<file path="src/rtl/digit_scan_ctrl.sv">
// digit_scan_ctrl: multiplexed-display digit scanner with blanking gap and runtime digit masking.
module digit_scan_ctrl #(
  parameter int NUM_DIGITS     = 4,
  parameter int PRESCALE       = 50000,
  parameter int BLANK_CYCLES   = 16,
  parameter bit SEL_ACTIVE_LOW = 1'b1,
  localparam int IDX_W = (NUM_DIGITS > 1) ? $clog2(NUM_DIGITS) : 1,
  localparam int CNT_W = $clog2(PRESCALE)
) (
  input  logic                  i_clk,
  input  logic                  i_rst_n,
  input  logic                  i_en,
  input  logic [NUM_DIGITS-1:0] i_digit_mask,
  output logic [IDX_W-1:0]      o_idx,
  output logic [NUM_DIGITS-1:0] o_digit_sel,
  output logic                  o_blank,
  output logic                  o_frame_tick
);
  localparam logic [NUM_DIGITS-1:0] OFF = SEL_ACTIVE_LOW ? {NUM_DIGITS{1'b1}} : {NUM_DIGITS{1'b0}};
  typedef enum logic [1:0] {IDLE, BLANK, SHOW} state_t;
  state_t           r_state;
  logic [CNT_W-1:0] r_cnt;
  logic [IDX_W-1:0] r_idx;
  logic [IDX_W-1:0] w_load_idx;
  logic [IDX_W-1:0] w_adv_idx;
  logic             w_cur_on;
  function automatic logic [IDX_W-1:0] f_first(input logic [NUM_DIGITS-1:0] m, input int s);
    logic [IDX_W-1:0] r;
    logic             f;
    r = '0;
    f = 1'b0;
    for (int k = 0; k < NUM_DIGITS; k++) begin
      int i;
      i = (s + k) % NUM_DIGITS;
      if (!f && m[i]) begin
        r = IDX_W'(i);
        f = 1'b1;
      end
    end
    return r;
  endfunction
  function automatic logic [NUM_DIGITS-1:0] f_sel(input logic [IDX_W-1:0] i, input logic on);
    logic [NUM_DIGITS-1:0] oh;
    oh    = '0;
    oh[i] = 1'b1;
    return on ? (SEL_ACTIVE_LOW ? ~oh : oh) : OFF;
  endfunction
  assign w_load_idx = f_first(i_digit_mask, int'(r_idx));
  assign w_adv_idx  = f_first(i_digit_mask, (int'(r_idx) + 1) % NUM_DIGITS);
  assign w_cur_on   = i_digit_mask[r_idx];
  assign o_idx      = r_idx;
  always_ff @(posedge i_clk) begin
    if (!i_rst_n) begin
      r_state      <= IDLE;
      r_cnt        <= '0;
      r_idx        <= '0;
      o_digit_sel  <= OFF;
      o_blank      <= 1'b1;
      o_frame_tick <= 1'b0;
    end else begin
      o_frame_tick <= 1'b0;
      if (i_digit_mask == '0 || (r_state != IDLE && !i_en)) begin
        r_state     <= IDLE;
        r_cnt       <= '0;
        o_digit_sel <= OFF;
        o_blank     <= 1'b1;
      end else begin
        case (r_state)
          IDLE: if (i_en) begin
            r_idx       <= w_load_idx;
            r_cnt       <= '0;
            r_state     <= (BLANK_CYCLES == 0) ? SHOW : BLANK;
            o_digit_sel <= f_sel(w_load_idx, BLANK_CYCLES == 0);
            o_blank     <= (BLANK_CYCLES != 0);
          end
          BLANK: begin
            r_cnt <= r_cnt + 1'b1;
            if (int'(r_cnt) == BLANK_CYCLES - 1) begin
              r_state     <= SHOW;
              o_digit_sel <= f_sel(r_idx, w_cur_on);
              o_blank     <= !w_cur_on;
            end
          end
          SHOW: begin
            if (int'(r_cnt) == PRESCALE - 1) begin
              // slot boundary: pick next enabled digit; wrap flags a new frame
              r_cnt        <= '0;
              r_idx        <= w_adv_idx;
              o_frame_tick <= (w_adv_idx <= r_idx);
              r_state      <= (BLANK_CYCLES == 0) ? SHOW : BLANK;
              o_digit_sel  <= f_sel(w_adv_idx, BLANK_CYCLES == 0);
              o_blank      <= (BLANK_CYCLES != 0);
            end else begin
              r_cnt       <= r_cnt + 1'b1;
              o_digit_sel <= f_sel(r_idx, w_cur_on);
              o_blank     <= !w_cur_on;
            end
          end
          default: r_state <= IDLE;
        endcase
      end
    end
  end
endmodule
</file>
<file path="config.mk">
export PLATFORM = asap7
export DESIGN_NAME = digit_scan_ctrl
export DESIGN_NICKNAME = d
export VERILOG_FILES = /design/src/rtl/digit_scan_ctrl.sv
export SDC_FILE = /design/constraint.sdc
export NUM_CORES = 1
export LEC_CHECK = 0
export BUFFER_PORTS_ARGS = -buffer_cell BUFx2_ASAP7_75t_R
export CORE_ASPECT_RATIO = 1.1
export CORE_MARGIN = 1
export CORE_UTILIZATION = 57
export CORNER = TC
export DETAILED_ROUTE_END_ITERATION = 10
export GPL_TIMING_DRIVEN = 0
export PLACE_DENSITY = 0.75
export SETUP_SLACK_MARGIN = 30.0
export SLEW_MARGIN = 20
export SYNTH_ARGS = -nofsm -noshare
export SYNTH_HDL_FRONTEND = slang
export SYNTH_SLANG_ARGS = --single-unit
export TNS_END_PERCENT = 50
</file>
<file path="constraint.sdc">
# times in ps, capacitances in fF
create_clock -name i_clk -period 450 [get_ports i_clk]
set_clock_uncertainty 5 [all_clocks]
set_input_delay 112.5 -clock i_clk [delete_from_list [all_inputs] [get_ports i_clk]]
set_output_delay 112.5 -clock i_clk [all_outputs]
set_load 0.5 [all_outputs]
</file>
<file path="asap7_excerpts/config.mk">
# From asap7/config.mk (excerpt)
# A value set with ?= is a default, which the design's own settings replace.
export DONT_USE_CELLS          = *x1p*_ASAP7* *xp*_ASAP7*
export DONT_USE_CELLS          += SDF* ICG*
export IO_PLACER_H             ?= M4
export IO_PLACER_V             ?= M5
export PLACE_DENSITY ?= 0.60
export MIN_ROUTING_LAYER       ?= M2
export MIN_CLK_ROUTING_LAYER   ?= M4
export MAX_ROUTING_LAYER       ?= M7
</file>
<file path="asap7_excerpts/tech.lef">
# From asap7/lef/asap7_tech_1x_201209.lef (excerpt)
LAYER M2
  TYPE ROUTING ;
  DIRECTION HORIZONTAL ;
  WIDTH 0.018 ;
  PITCH 0.045 0.036 ;
END M2
LAYER M3
  TYPE ROUTING ;
  DIRECTION VERTICAL ;
  PITCH 0.036 ;
  WIDTH 0.018 ;
END M3
LAYER M4
  TYPE ROUTING ;
  DIRECTION HORIZONTAL ;
  PITCH 0.048 ;
  WIDTH 0.024 ;
END M4
LAYER M5
  TYPE ROUTING ;
  DIRECTION VERTICAL ;
  PITCH 0.048 ;
  WIDTH 0.024 ;
END M5
LAYER M6
  TYPE ROUTING ;
  DIRECTION HORIZONTAL ;
  PITCH 0.064 ;
  WIDTH 0.032 ;
END M6
LAYER M7
  TYPE ROUTING ;
  DIRECTION VERTICAL ;
  PITCH 0.064 ;
  WIDTH 0.032 ;
  TYPE ROUTING ;
  DIRECTION VERTICAL ;
END M7
# From asap7/lef/asap7sc7p5t_28_R_1x_220121a.lef (excerpt)
SITE asap7sc7p5t
  CLASS CORE ;
  SIZE 0.054 BY 0.270 ;
END asap7sc7p5t
</file>
<file path="asap7_excerpts/setRC.tcl">
# From asap7/setRC.tcl (excerpt)
# kohm/um and fF/um, for estimates until the routed wires are extracted.
set_layer_rc -layer M2 -resistance 4.62311E-02 -capacitance 1.84542E-01
set_layer_rc -layer M3 -resistance 3.63251E-02 -capacitance 1.53955E-01
set_layer_rc -layer M4 -resistance 2.03083E-02 -capacitance 1.89434E-01
set_layer_rc -layer M5 -resistance 1.93005E-02 -capacitance 1.71593E-01
set_layer_rc -layer M6 -resistance 1.18619E-02 -capacitance 1.76146E-01
set_layer_rc -layer M7 -resistance 1.25311E-02 -capacitance 1.47030E-01
set_wire_rc -signal -resistance 3.23151E-02 -capacitance 1.73323E-01
set_wire_rc -clock -resistance 5.13971E-02 -capacitance 1.44549E-01
</file>
<file path="asap7_excerpts/cells.lib">
/* Parts of the Liberty data used for synthesis and timing (excerpt, values as in the source).
   Cells: for some kinds of gate, the type with the most instances after synthesis of run 1. Some
   cells of the worst setup path after layout of run 1 are included. Delay tables are given for some
   arcs of that path, cut to the rows and columns near its slews and loads. Where several tables fit
   an arc's edges, the slowest sets its delay; tables that set no delay on this path are left out.
   The other tables are samples, cut to their first index points. Units and nominal conditions, the
   same in each file, are given once. Everything else is left out. */
/* asap7/lib/NLDM/asap7sc7p5t_INVBUF_RVT_TT_nldm_220122.lib.gz */
library (asap7sc7p5t_INVBUF_RVT_TT_nldm_211120) {
  delay_model : table_lookup;
  capacitive_load_unit (1,ff);
  leakage_power_unit : "1pW";
  time_unit : "1ps";
  voltage_unit : "1V";
  nom_temperature : 25;
  nom_voltage : 0.7;
  operating_conditions (PVT_0P7V_25C) {
    process : 1;
    temperature : 25;
    voltage : 0.7;
  }
  cell (INVx1_ASAP7_75t_R) {
    area : 0.04374;
    leakage_power () {
      value : 51.1588;
    }
    pin (Y) {
      direction : output;
      function : "!A";
    }
    pin (A) {
      direction : input;
      capacitance : 0.619928;
    }
  }
}
/* asap7/lib/NLDM/asap7sc7p5t_SEQ_RVT_TT_nldm_220123.lib */
library (asap7sc7p5t_SEQ_RVT_TT_nldm_220123) {
  lu_table_template (delay_template_7x7) {
    variable_1 : input_net_transition;
    variable_2 : total_output_net_capacitance;
  }
  power_lut_template (passive_power_template_7x1) {
    variable_1 : input_transition_time;
  }
  cell (DFFHQNx1_ASAP7_75t_R) {
    area : 0.2916;
    leakage_power () {
      value : 229.737;
    }
    pin (QN) {
      direction : output;
      function : "IQN";
      timing () {
        related_pin : "CLK";
        timing_sense : non_unate;
        timing_type : rising_edge;
        cell_fall (delay_template_7x7) {
          index_1 ("40, 80, 160");
          index_2 ("2.88, 5.76");
          values ( \
            "69.5821, 82.014", \
            "77.3232, 89.7627", \
            "87.7537, 100.194" \
          );
        }
      }
    }
    pin (CLK) {
      direction : input;
      capacitance : 0.474736;
      internal_power () {
        when : "(!D * !QN)";
        fall_power (passive_power_template_7x1) {
          index_1 ("5, 10");
          values ( \
            "0.573837, 0.570405" \
          );
        }
      }
    }
    pin (D) {
      direction : input;
      capacitance : 0.558822;
    }
    ff (IQN,IQNN) {
      clocked_on : "CLK";
      next_state : "!D";
    }
  }
}
/* asap7/lib/NLDM/asap7sc7p5t_SIMPLE_RVT_TT_nldm_211120.lib.gz */
library (asap7sc7p5t_SIMPLE_RVT_TT_nldm_211120) {
  lu_table_template (delay_template_7x7_x1) {
    variable_1 : input_net_transition;
    variable_2 : total_output_net_capacitance;
  }
  power_lut_template (power_template_7x7_x1) {
    variable_1 : input_transition_time;
    variable_2 : total_output_net_capacitance;
  }
  cell (AND2x4_ASAP7_75t_R) {
    area : 0.1458;
    pin (Y) {
      direction : output;
      function : "(A * B)";
      timing () {
        related_pin : "B";
        timing_sense : positive_unate;
        timing_type : combinational;
        cell_rise (delay_template_7x7_x1) {
          index_1 ("5, 10, 20");
          index_2 ("2.88, 5.76, 11.52");
          values ( \
            "18.6756, 22.2682, 28.5449", \
            "20.1789, 23.7591, 30.0405", \
            "23.3771, 26.9482, 33.2286" \
          );
        }
      }
    }
    pin (A) {
      direction : input;
      capacitance : 1.02282;
    }
    pin (B) {
      direction : input;
      capacitance : 0.986417;
    }
  }
  cell (AND3x1_ASAP7_75t_R) {
    area : 0.08748;
    leakage_power () {
      value : 100.76;
    }
    pin (Y) {
      direction : output;
      function : "(A * B * C)";
      internal_power () {
        related_pin : "C";
        rise_power (power_template_7x7_x1) {
          index_1 ("5, 10");
          index_2 ("0.72, 1.44, 2.88");
          values ( \
            "0.0961498, 0.100344, 0.104852", \
            "0.092988, 0.09699, 0.101525" \
          );
        }
      }
    }
    pin (A) {
      direction : input;
      capacitance : 0.589755;
    }
    pin (B) {
      direction : input;
      capacitance : 0.553015;
    }
    pin (C) {
      direction : input;
      capacitance : 0.55229;
    }
  }
  cell (NAND2x1_ASAP7_75t_R) {
    area : 0.08748;
    leakage_power () {
      value : 91.2355;
    }
    pin (Y) {
      direction : output;
      function : "(!A) + (!B)";
    }
    pin (A) {
      direction : input;
      capacitance : 0.990183;
    }
    pin (B) {
      direction : input;
      capacitance : 0.990331;
    }
  }
  cell (OR3x1_ASAP7_75t_R) {
    area : 0.08748;
    leakage_power () {
      value : 98.7865;
    }
    pin (Y) {
      direction : output;
      function : "(A) + (B) + (C)";
      timing () {
        related_pin : "C";
        timing_sense : positive_unate;
        timing_type : combinational;
        cell_fall (delay_template_7x7_x1) {
          index_1 ("20, 40");
          index_2 ("1.44, 2.88");
          values ( \
            "34.7543, 40.6799", \
            "38.4776, 44.4442" \
          );
        }
      }
    }
    pin (A) {
      direction : input;
      capacitance : 0.591509;
    }
    pin (B) {
      direction : input;
      capacitance : 0.553062;
    }
    pin (C) {
      direction : input;
      capacitance : 0.553348;
    }
  }
  cell (OR4x1_ASAP7_75t_R) {
    area : 0.10206;
    pin (Y) {
      direction : output;
      function : "(A) + (B) + (C) + (D)";
      timing () {
        related_pin : "A";
        timing_sense : positive_unate;
        timing_type : combinational;
        cell_fall (delay_template_7x7_x1) {
          index_1 ("20, 40, 80");
          index_2 ("2.88, 5.76, 11.52");
          values ( \
            "45.5377, 56.5837, 76.3293", \
            "51.1899, 62.2446, 81.9758", \
            "60.4767, 71.8602, 91.7959" \
          );
        }
      }
      timing () {
        related_pin : "D";
        timing_sense : positive_unate;
        timing_type : combinational;
        cell_fall (delay_template_7x7_x1) {
          index_1 ("20, 40");
          index_2 ("1.44, 2.88, 5.76");
          values ( \
            "43.6281, 50.2253, 61.2706", \
            "47.0284, 53.5922, 64.6341" \
          );
        }
      }
    }
    pin (A) {
      direction : input;
      capacitance : 0.596175;
    }
    pin (B) {
      direction : input;
      capacitance : 0.551855;
    }
    pin (C) {
      direction : input;
      capacitance : 0.547777;
    }
    pin (D) {
      direction : input;
      capacitance : 0.567232;
    }
  }
  cell (OR5x1_ASAP7_75t_R) {
    area : 0.11664;
    pin (Y) {
      direction : output;
      function : "(A) + (B) + (C) + (D) + (E)";
      timing () {
        related_pin : "D";
        timing_sense : positive_unate;
        timing_type : combinational;
        cell_fall (delay_template_7x7_x1) {
          index_1 ("20, 40");
          index_2 ("2.88, 5.76");
          values ( \
            "59.6515, 71.5095", \
            "63.1926, 75.0521" \
          );
        }
      }
    }
    pin (A) {
      direction : input;
      capacitance : 0.516661;
    }
    pin (B) {
      direction : input;
      capacitance : 0.469667;
    }
    pin (C) {
      direction : input;
      capacitance : 0.468006;
    }
    pin (D) {
      direction : input;
      capacitance : 0.468636;
    }
    pin (E) {
      direction : input;
      capacitance : 0.505944;
    }
  }
  cell (XOR2x2_ASAP7_75t_R) {
    area : 0.16038;
    pin (Y) {
      direction : output;
      function : "(A * !B) + (!A * B)";
      timing () {
        related_pin : "B";
        timing_sense : negative_unate;
        timing_type : combinational;
        when : "A";
        cell_rise (delay_template_7x7_x1) {
          index_1 ("20, 40");
          index_2 ("1.44, 2.88");
          values ( \
            "37.7394, 41.5295", \
            "43.6157, 47.4716" \
          );
        }
      }
    }
    pin (A) {
      direction : input;
      capacitance : 0.920837;
    }
    pin (B) {
      direction : input;
      capacitance : 0.972031;
    }
  }
}
</file>
# The excerpt's cells in the synthesized netlist of run 1
synth_cell_usage:
  columns: ["lib_cell", "n", "total_area_um2"]
  rows:
  - ["DFFHQNx1", 26, 7.582]
  - ["INVx1", 23, 1.006]
  - ["AND3x1", 22, 1.925]
  - ["OR3x1", 15, 1.312]
  - ["NAND2x1", 14, 1.225]
  - ["OR4x1", 9, 0.919]
  - ["XOR2x2", 2, 0.321]
  - ["OR5x1", 2, 0.233]
  - ["AND2x4", 1, 0.146]
  - ["types not in the excerpt (16)", 95, 9.637]
  - ["total", 209, 24.305]

# Cell delays on the worst setup path of the routed design of run 1
# With extracted wires. A load is pins plus wire; the timer also models wire resistance, so a delay can differ from the table's value at that load.
layout_launch:
  kind: "reg2reg"
  launch_clk_at_ps: 51.4
layout_arcs:
  columns: ["lib_cell", "pins", "edge_in_out", "input_wire_delay_ps", "in_slew_ps", "load_cap_fF", "cell_delay_ps", "out_arrival_ps"]
  rows:
  - ["DFFHQNx1", "CLK->QN", "rise->fall", 0.0, 47.4, 4.33, 77.1, 128.6]
  - ["OR4x1", "A->Y", "fall->fall", 0.3, 46.2, 3.30, 54.1, 182.9]
  - ["OR5x1", "D->Y", "fall->fall", 0.4, 33.1, 3.21, 63.1, 246.5]
  - ["OR3x1", "C->Y", "fall->fall", 0.4, 35.1, 1.93, 39.5, 286.4]
  - ["OR4x1", "D->Y", "fall->fall", 0.1, 21.2, 1.80, 45.4, 331.9]
  - ["XOR2x2", "B->Y", "fall->rise", 0.1, 22.2, 1.08, 37.4, 369.4]
  - ["AND2x4", "B->Y", "rise->rise", 0.1, 11.1, 0.81, 18.0, 387.5]
layout_path_end:
  t_arrival_ps: 387.5
  required_time_ps: 486.4
  slack_ps: 98.9

==> impl_metrics.csv, run 1 <==
group,metric,value,unit
pwr,ir_drop,1.15,mV
critical_path,start_kind,"flop",
timing,worstMarginPinSlew,65.0,ps
timing,finalCriticalPeriod,351,ps
grt,grt_pass1_vias,1815,
pwr,seq_power_share,49.7,%
layout,diodes,0,
detailed_routing,m3_length,251,um
synth,synth_cell_types,25,
detailed_routing,drt_iter0_markers,38,
detailed_routing,route.detailed.drc,0,
clock_network,cts_tree,"done",
worst_hold_path,hold_path_class,"reg -> reg",
clock_network,cts_made_buffers,3,
pwr,sw_frac_of_total,33.9,%
placed_design,hpwl,347,um
synth,synth_nets,216,
timing,min_period_over_period,78.0,%
detailed_routing,drtAntennaViolNets,0,
critical_path,cp_max_fo,5,
synth,ys_warn_count,1,
detailed_routing,wl_per_cell,1.64,um
grt,track_usage,7.99,%
clock_network,hold_buffers,0,
timing,finalHoldViolCount,0,
detailed_routing,vias_per_cell,6.92,
synth,synth-simple-area-share,39.7,%
pwr,power.share.clock,20.1,%
timing,rsz0062_at_grt,"no",
pwr,power.internal,96.9,uW
critical_path,crit_buf_inv,0,
critical_path,crit_slowest_cell,"DFFHQNx1",
critical_path,cp_slowest_stage_delay,77,ps
synth,synth_comb_area_leader,"simple AND/OR/NAND/NOR gates",
detailed_routing,drtPass1Iterations,2,
floorplanning,rows,25,
outcome,status,"complete, no violations",
layout,synthToLayoutAreaGrowth,10.2,%
synth,syn_inst,209,
synth,async_reset_ff_share,0,%
clock_network,ctsResizeCount,0,
critical_path,critPathRequiredTime,486,ps
detailed_routing,vias,1890,
grt,grt_max_degree,16,
clock_network,htreeDepth,1,
clock_network,cts-root-buf,"BUFx2",
placed_design,place.port_buffers,10,
layout,drive_gt1_share,27.4,%
critical_path,cpMostUsedCell,"OR4x1",
floorplanning,core,41.6,um^2
critical_path,path_delay_family,"simple AND/OR/NAND/NOR gates",
floorplanning,start_util,58.5,%
synth,synth-seq-cells,26,
critical_path,critPathArrivalTime,388,ps
critical_path,worstPathCellList,"OR4x1 -> OR5x1 -> OR3x1 -> OR4x1 -> XOR2x2 -> AND2x4",
synth,synth-xor-area-share,2.64,%
synth,synthFlopType,"DFFHQNx1",
placed_design,place.gp.congestion,0.515,
floorplanning,io_pins,15,
pwr,total_power,147,uW
clock_network,cts_buffer_depth,2,
clock_network,cts.sinks,26,
synth,netlist_area,24.3,um^2
clock_network,clk_latency,52,ps
critical_path,cp-end-kind,"flop",
pwr,p_leak,23.6,nW
timing,setup_violations,0,
pwr,power_per_cell_area,5480,nW/um^2
floorplanning,dieArea,72.8,um^2
detailed_routing,routed-wl-m4,30,um
timing,slew_headroom,79.7,%
layout,num-fill-cells,238,
floorplanning,die_y,8.85,um
job,drv_cap,0,
synth,synth_compound_area_share,18.4,%
pwr,power_frac_comb,30.1,%
grt,gr-total-overflow,0,
layout,final_cell_area,26.8,um^2
placed_design,placed_area,26.5,um^2
floorplanning,chipWidth,8.23,um
synth,ys_seq_area_share,31.2,%
timing,final-max-slew-violation-count,0,
pwr,p_switching,49.8,uW
timing,max_clock_freq,2.85,GHz
timing,setup_tns,0,ps
synth,synthAdderAreaFrac,0,%
critical_path,path_class,"reg -> reg",
detailed_routing,routed_wl,447,um
clock_network,cts_setup_buffers,0,
layout,layout.nets,231,
detailed_routing,wl_m2,159,um
grt,grt_pass1_wl,765,um
synth,syn_avg_cell_area,0.116,um^2
clock_network,clkTransAtPathRegs,47,ps
==> layout by cell type, fill, tap and decap left out <==
cell type / netlist / layout
AOI21x1: 6 / 6
XOR2x2: 2 / 2
AND2x2: 9 / 9
BUFx2: 13 / 26
OR4x1: 9 / 9
NAND3x1: 2 / 2
AND2x4: 1 / 1
INVx1: 23 / 23
OA21x2: 11 / 11
OR2x2: 4 / 4
XNOR2x2: 2 / 2
NAND2x1: 14 / 14
NOR2x1: 10 / 10
AND5x1: 5 / 5
AO21x1: 11 / 11
OAI21x1: 3 / 3
AOI211x1: 1 / 1
OR3x1: 15 / 15
DFFHQNx1: 26 / 26
OR5x1: 2 / 2
NOR3x1: 1 / 1
AND4x1: 8 / 8
OA211x2: 5 / 5
INVx3: 0 / 1
AND3x1: 22 / 22
AOI22x1: 4 / 4
==> worst register-to-register path, stage by stage (launching register included) <==
cell	delay (ps)
DFFHQNx1	77
OR4x1	54
OR5x1	64
OR3x1	40
OR4x1	46
XOR2x2	37
AND2x4	18
==> flip-flops by register name, summed over array words and instances (netlist names) <==
register,count
r_state,2
o_blank,1
o_digit_sel,4
r_cnt,16
o_frame_tick,1
o_idx,2
==> worst paths after layout <==
kind                                                   from                     endpoint  slack (ps)  cells after the start
worst max register to register        r_cnt[0]$_SDFFE_PP0P_       r_cnt[15]$_SDFFE_PP0P_          99                      6
worst min-delay path            o_digit_sel[1]$_SDFFE_PP1P_  o_digit_sel[1]$_SDFFE_PP1P_          47                      1
worst min register to register  o_digit_sel[1]$_SDFFE_PP1P_  o_digit_sel[1]$_SDFFE_PP1P_          47                      1
worst max-delay path                  r_cnt[0]$_SDFFE_PP0P_       r_cnt[15]$_SDFFE_PP0P_          99                      6
==> power groups by stage <==
stage / combinational (mW) / clock (mW) / sequential [mW]
6_report: 0.0442 / 0.0296 / 0.0730
5_1_grt: 0.0463 / 0.0313 / 0.0732
4_1_cts: 0.0439 / 0.0296 / 0.0730
3_5_place_dp: 0.0439 / 0 / 0.0762
3_3_place_gp: 0.0434 / 0 / 0.0762
2_1_floorplan: 0.0381 / 0 / 0.0760
==> synth_stat cells (all sizes together) (3+ instances only) <==
cell type / number / area (um^2)
INV: 23 / 1.01
OA21: 11 / 1.12
OA211: 5 / 0.583
DFFHQN: 26 / 7.58
AND3: 22 / 1.92
AND2: 10 / 0.933
OR4: 9 / 0.919
OR3: 15 / 1.31
AO21: 11 / 0.962
AOI21: 6 / 0.700
BUF: 13 / 0.948
NOR2: 10 / 0.875
AOI22: 4 / 0.583
OAI21: 3 / 0.350
AND5: 5 / 0.583
OR2: 4 / 0.350
AND4: 8 / 0.816
NAND2: 14 / 1.22
==> per-stage QoR <==
stage | utilization, % | setup WS (ps) | cells | hold slack [ps]
6_report | 64.5 | 98.9 | 273 | 46.9
3_5_place_dp | 63.8 | 106 | 269 | 47.5
2_1_floorplan | - | 120 | 209 | 45.8
4_1_cts | 64.5 | 99.8 | 273 | 46.6
3_3_place_gp | 63.8 | 108 | 269 | 47.0
5_1_grt | 64.5 | 91.1 | 273 | 49.4
==> per-layer routing <==
metal,GRT usage (%),share of wire [%]
M7,0,0
M6,0,0
M5,1.50,1.1
M4,2.24,6.7
M3,18.6,56
M2,15.8,36
==> final cells by class <==
cell class / instances / area, um^2 / area share [%]
plain buffers: 13 / 0.948 / 3.54
clock buffers: 3 / 0.219 / 0.817
clock inverters: 1 / 0.0729 / 0.272
inverters: 23 / 1.01 / 3.76
multi-input cells: 147 / 14.8 / 55.1
flip-flops and latches: 26 / 7.58 / 28.3
well taps: 50 / 1.46 / 5.44
repair buffers: 10 / 0.729 / 2.72
==> cell families (layout without fill, tap and decap cells) <==
| family | after synthesis | count (layout) |
|---|---|---|
| AO/OA/AOI/OAI | 41 | 41 |
| buffers and inverters | 36 | 50 |
| flip-flops | 26 | 26 |
| AND/OR/NAND/NOR | 102 | 102 |
| XOR/XNOR | 4 | 4 |
Note: power is estimated with default switching activity, not from simulation.
==> run 2: changes to the inputs <==
CORE_UTILIZATION = 54   (was 57)
clock period = 291 ps   (was 450 ps; I/O delays follow)
==> run 2 against run 1 <==
Effect of this change:
- the run now ends with negative setup slack unresolved
- worst setup slack worse by 110 ps
- total power up 66%
- sequential cell count unchanged
- sequential share of layout area down 3.4 points
- die area up 4.2%
- critical path type unchanged
- cell area up 14%
- maximum frequency up 16%
- critical path depth unchanged
- non-clock buffer count up 17
- combinational power up 93%
- largest power group unchanged
==> impl_metrics.csv, run 2 (synthesis results as in run 1) <==
group,metric,value,unit
critical_path,cp_slowest_stage_delay,64,ps
worst_hold_path,hold_path_class,"in -> reg",
clock_network,cts_made_buffers,3,
grt,grt_max_degree,16,
pwr,total_power,244,uW
timing,rsz0062_at_grt,"yes",
timing,setup_ws,-10.5,ps
detailed_routing,route.detailed.drc,0,
critical_path,path_class,"reg -> reg",
outcome,status,"finished with violations",
layout,reg_top3,"r_cnt: 16 flops, o_digit_sel: 4 flops",
clock_network,cts.sinks,26,
pwr,ir_drop,2.22,mV
timing,min_period_over_period,104,%
detailed_routing,drtAntennaViolNets,0,
critical_path,crit_slowest_cell,"DFFHQNx1",
clock_network,clk_latency,53,ps
clock_network,htreeDepth,1,
pwr,power.share.clock,18.9,%
placed_design,place.port_buffers,10,
critical_path,worstPathCellList,"OR4x1 -> OR5x1 -> OR3x1 -> OR4x1 -> XOR2x2 -> AND2x4",
detailed_routing,drt_iter0_markers,37,
pwr,sw_frac_of_total,34.0,%
timing,slew_headroom,81.1,%
critical_path,start_kind,"flop",
placed_design,place.gp.congestion,0.500,
detailed_routing,drtPass1Iterations,2,
floorplanning,dieArea,75.9,um^2
critical_path,cpMostUsedCell,"OR4x1",
floorplanning,die_y,9.04,um
layout,diodes,0,
layout,most-common-layout-cells,"26 x DFFHQNx1, 20 x AND3x1, 20 x BUFx3, 16 x INVx1, 15 x OR3x1",
detailed_routing,vias_per_cell,6.90,
timing,finalCriticalPeriod,301,ps
timing,final-max-slew-violation-count,0,
critical_path,critPathRequiredTime,333,ps
floorplanning,chipWidth,8.40,um
layout,final_common_cell,"DFFHQNx1",
timing,worstMarginPinSlew,60.6,ps
pwr,p_switching,82.8,uW
timing,setup_violations,2,
floorplanning,io_pins,15,
clock_network,cts_tree,"done",
pwr,power_frac_comb,35.0,%
layout,largest-register,"r_cnt",
pwr,seq_power_share,46.1,%
job,drv_cap,0,
critical_path,cp_max_fo,2,
grt,grt_pass1_vias,1860,
layout,synthToLayoutAreaGrowth,25.2,%
timing,max_clock_freq,3.32,GHz
critical_path,cp-end-kind,"flop",
critical_path,r2r_slack,-10,ps
placed_design,hpwl,349,um
floorplanning,rows,25,
layout,largest_reg_flops,16,
floorplanning,start_util,57.0,%
grt,track_usage,8.46,%
layout,layout.nets,248,
detailed_routing,routed_wl,485,um
pwr,power.internal,161,uW
timing,finalHoldViolCount,0,
placed_design,dp_slack,-47.4,ps
critical_path,critPathArrivalTime,344,ps
outcome,violations,"negative setup slack",
detailed_routing,wl_per_cell,1.67,um
grt,gr-total-overflow,0,
clock_network,cts-root-buf,"BUFx2",
pwr,power_per_cell_area,8010,nW/um^2
floorplanning,core,42.6,um^2
clock_network,hold_buffers,0,
pwr,p_leak,30.4,nW
grt,grt_pass1_wl,826,um
clock_network,cts_buffer_depth,2,
detailed_routing,vias,2000,
layout,drive_gt1_share,39.6,%
clock_network,clkTransAtPathRegs,49,ps
==> run 2: changes by cell type in the layout (fill, tap and decap cells not counted), moves of 6 or more <==
cell,before,now
BUFx2,26,13
INVx1,23,16
BUFx6f,0,6
BUFx3,0,20
==> run 2: through the flow <==
stage	instances	hold WS [ps]	area (um^2)	utilization [%]	TNS, ps
2_1_floorplan	209	45.6	25.6	-	-46.3
3_3_place_gp	269	46.9	27.8	65.2	-73.3
3_5_place_dp	269	47.0	27.8	65.2	-76.0
4_1_cts	290	28.9	30.3	71.0	-8.69
5_1_grt	290	28.8	30.4	71.4	-42.9
6_report	290	29.4	30.4	71.4	-14.4
==> run 2: worst max-delay path: cells and delay by family (launching register included) <==
family	cells	cell delay (ps)
AND/OR/NAND/NOR	5	189
flip-flops	1	64
XOR/XNOR	1	37
==> run 2: layer usage <==
| metal | vias to the layer above | track usage (%) | wire length (um) |
|---|---|---|---|
| M2 | 1043 | 20.0 | 184 |
| M1 | 797 | - | - |
| M5 | 0 | 1.70 | 7 |
| M4 | 8 | 2.08 | 57 |
| M3 | 152 | 17.1 | 236 |
| M7 | - | 0 | 0 |
| M6 | 0 | 0 | 0 |
==> run 2: path summary, 6_finish.rpt <==
| kind | startpoint | end | cells past startpoint |
|---|---|---|---|
| max | r_cnt[7]$_SDFFE_PP0P_ | r_cnt[15]$_SDFFE_PP0P_ | 6 |
| max reg2reg | r_cnt[7]$_SDFFE_PP0P_ | r_cnt[15]$_SDFFE_PP0P_ | 6 |
| min | i_rst_n | o_idx[1]$_SDFFE_PN0P_ | 3 |
| min reg2reg | o_blank$_SDFFE_PP1P_ | o_blank$_SDFFE_PP1P_ | 1 |
==> run 2: final cells by class <==
cell class | instances | area [um^2]
multi-input cells | 147 | 15.8
plain buffers | 13 | 1.75
flip-flops and latches | 26 | 7.58
fillers | 236 | 12.2
repair buffers | 27 | 2.36
clock buffers | 3 | 0.219
inverters | 23 | 1.22
clock inverters | 1 | 0.0729
well taps | 50 | 1.46
==> run 2: power groups by stage <==
stage               Clock (mW)  Combinational [mW]  Sequential [mW]
floorplan                    0              0.0656            0.118
global placement             0              0.0735            0.118
detailed placement           0              0.0745            0.118
CTS                     0.0463              0.0842            0.112
global route            0.0491              0.0889            0.112
finish                  0.0461              0.0853            0.112
==> run 2: timing repair <==
action	CTS	global route
endpoints found under the hold margin	0	0
setup endpoints to repair	26	27
setup buffers	16	0
resized for setup	15	8
pin swaps	15	8
cloned	1	0
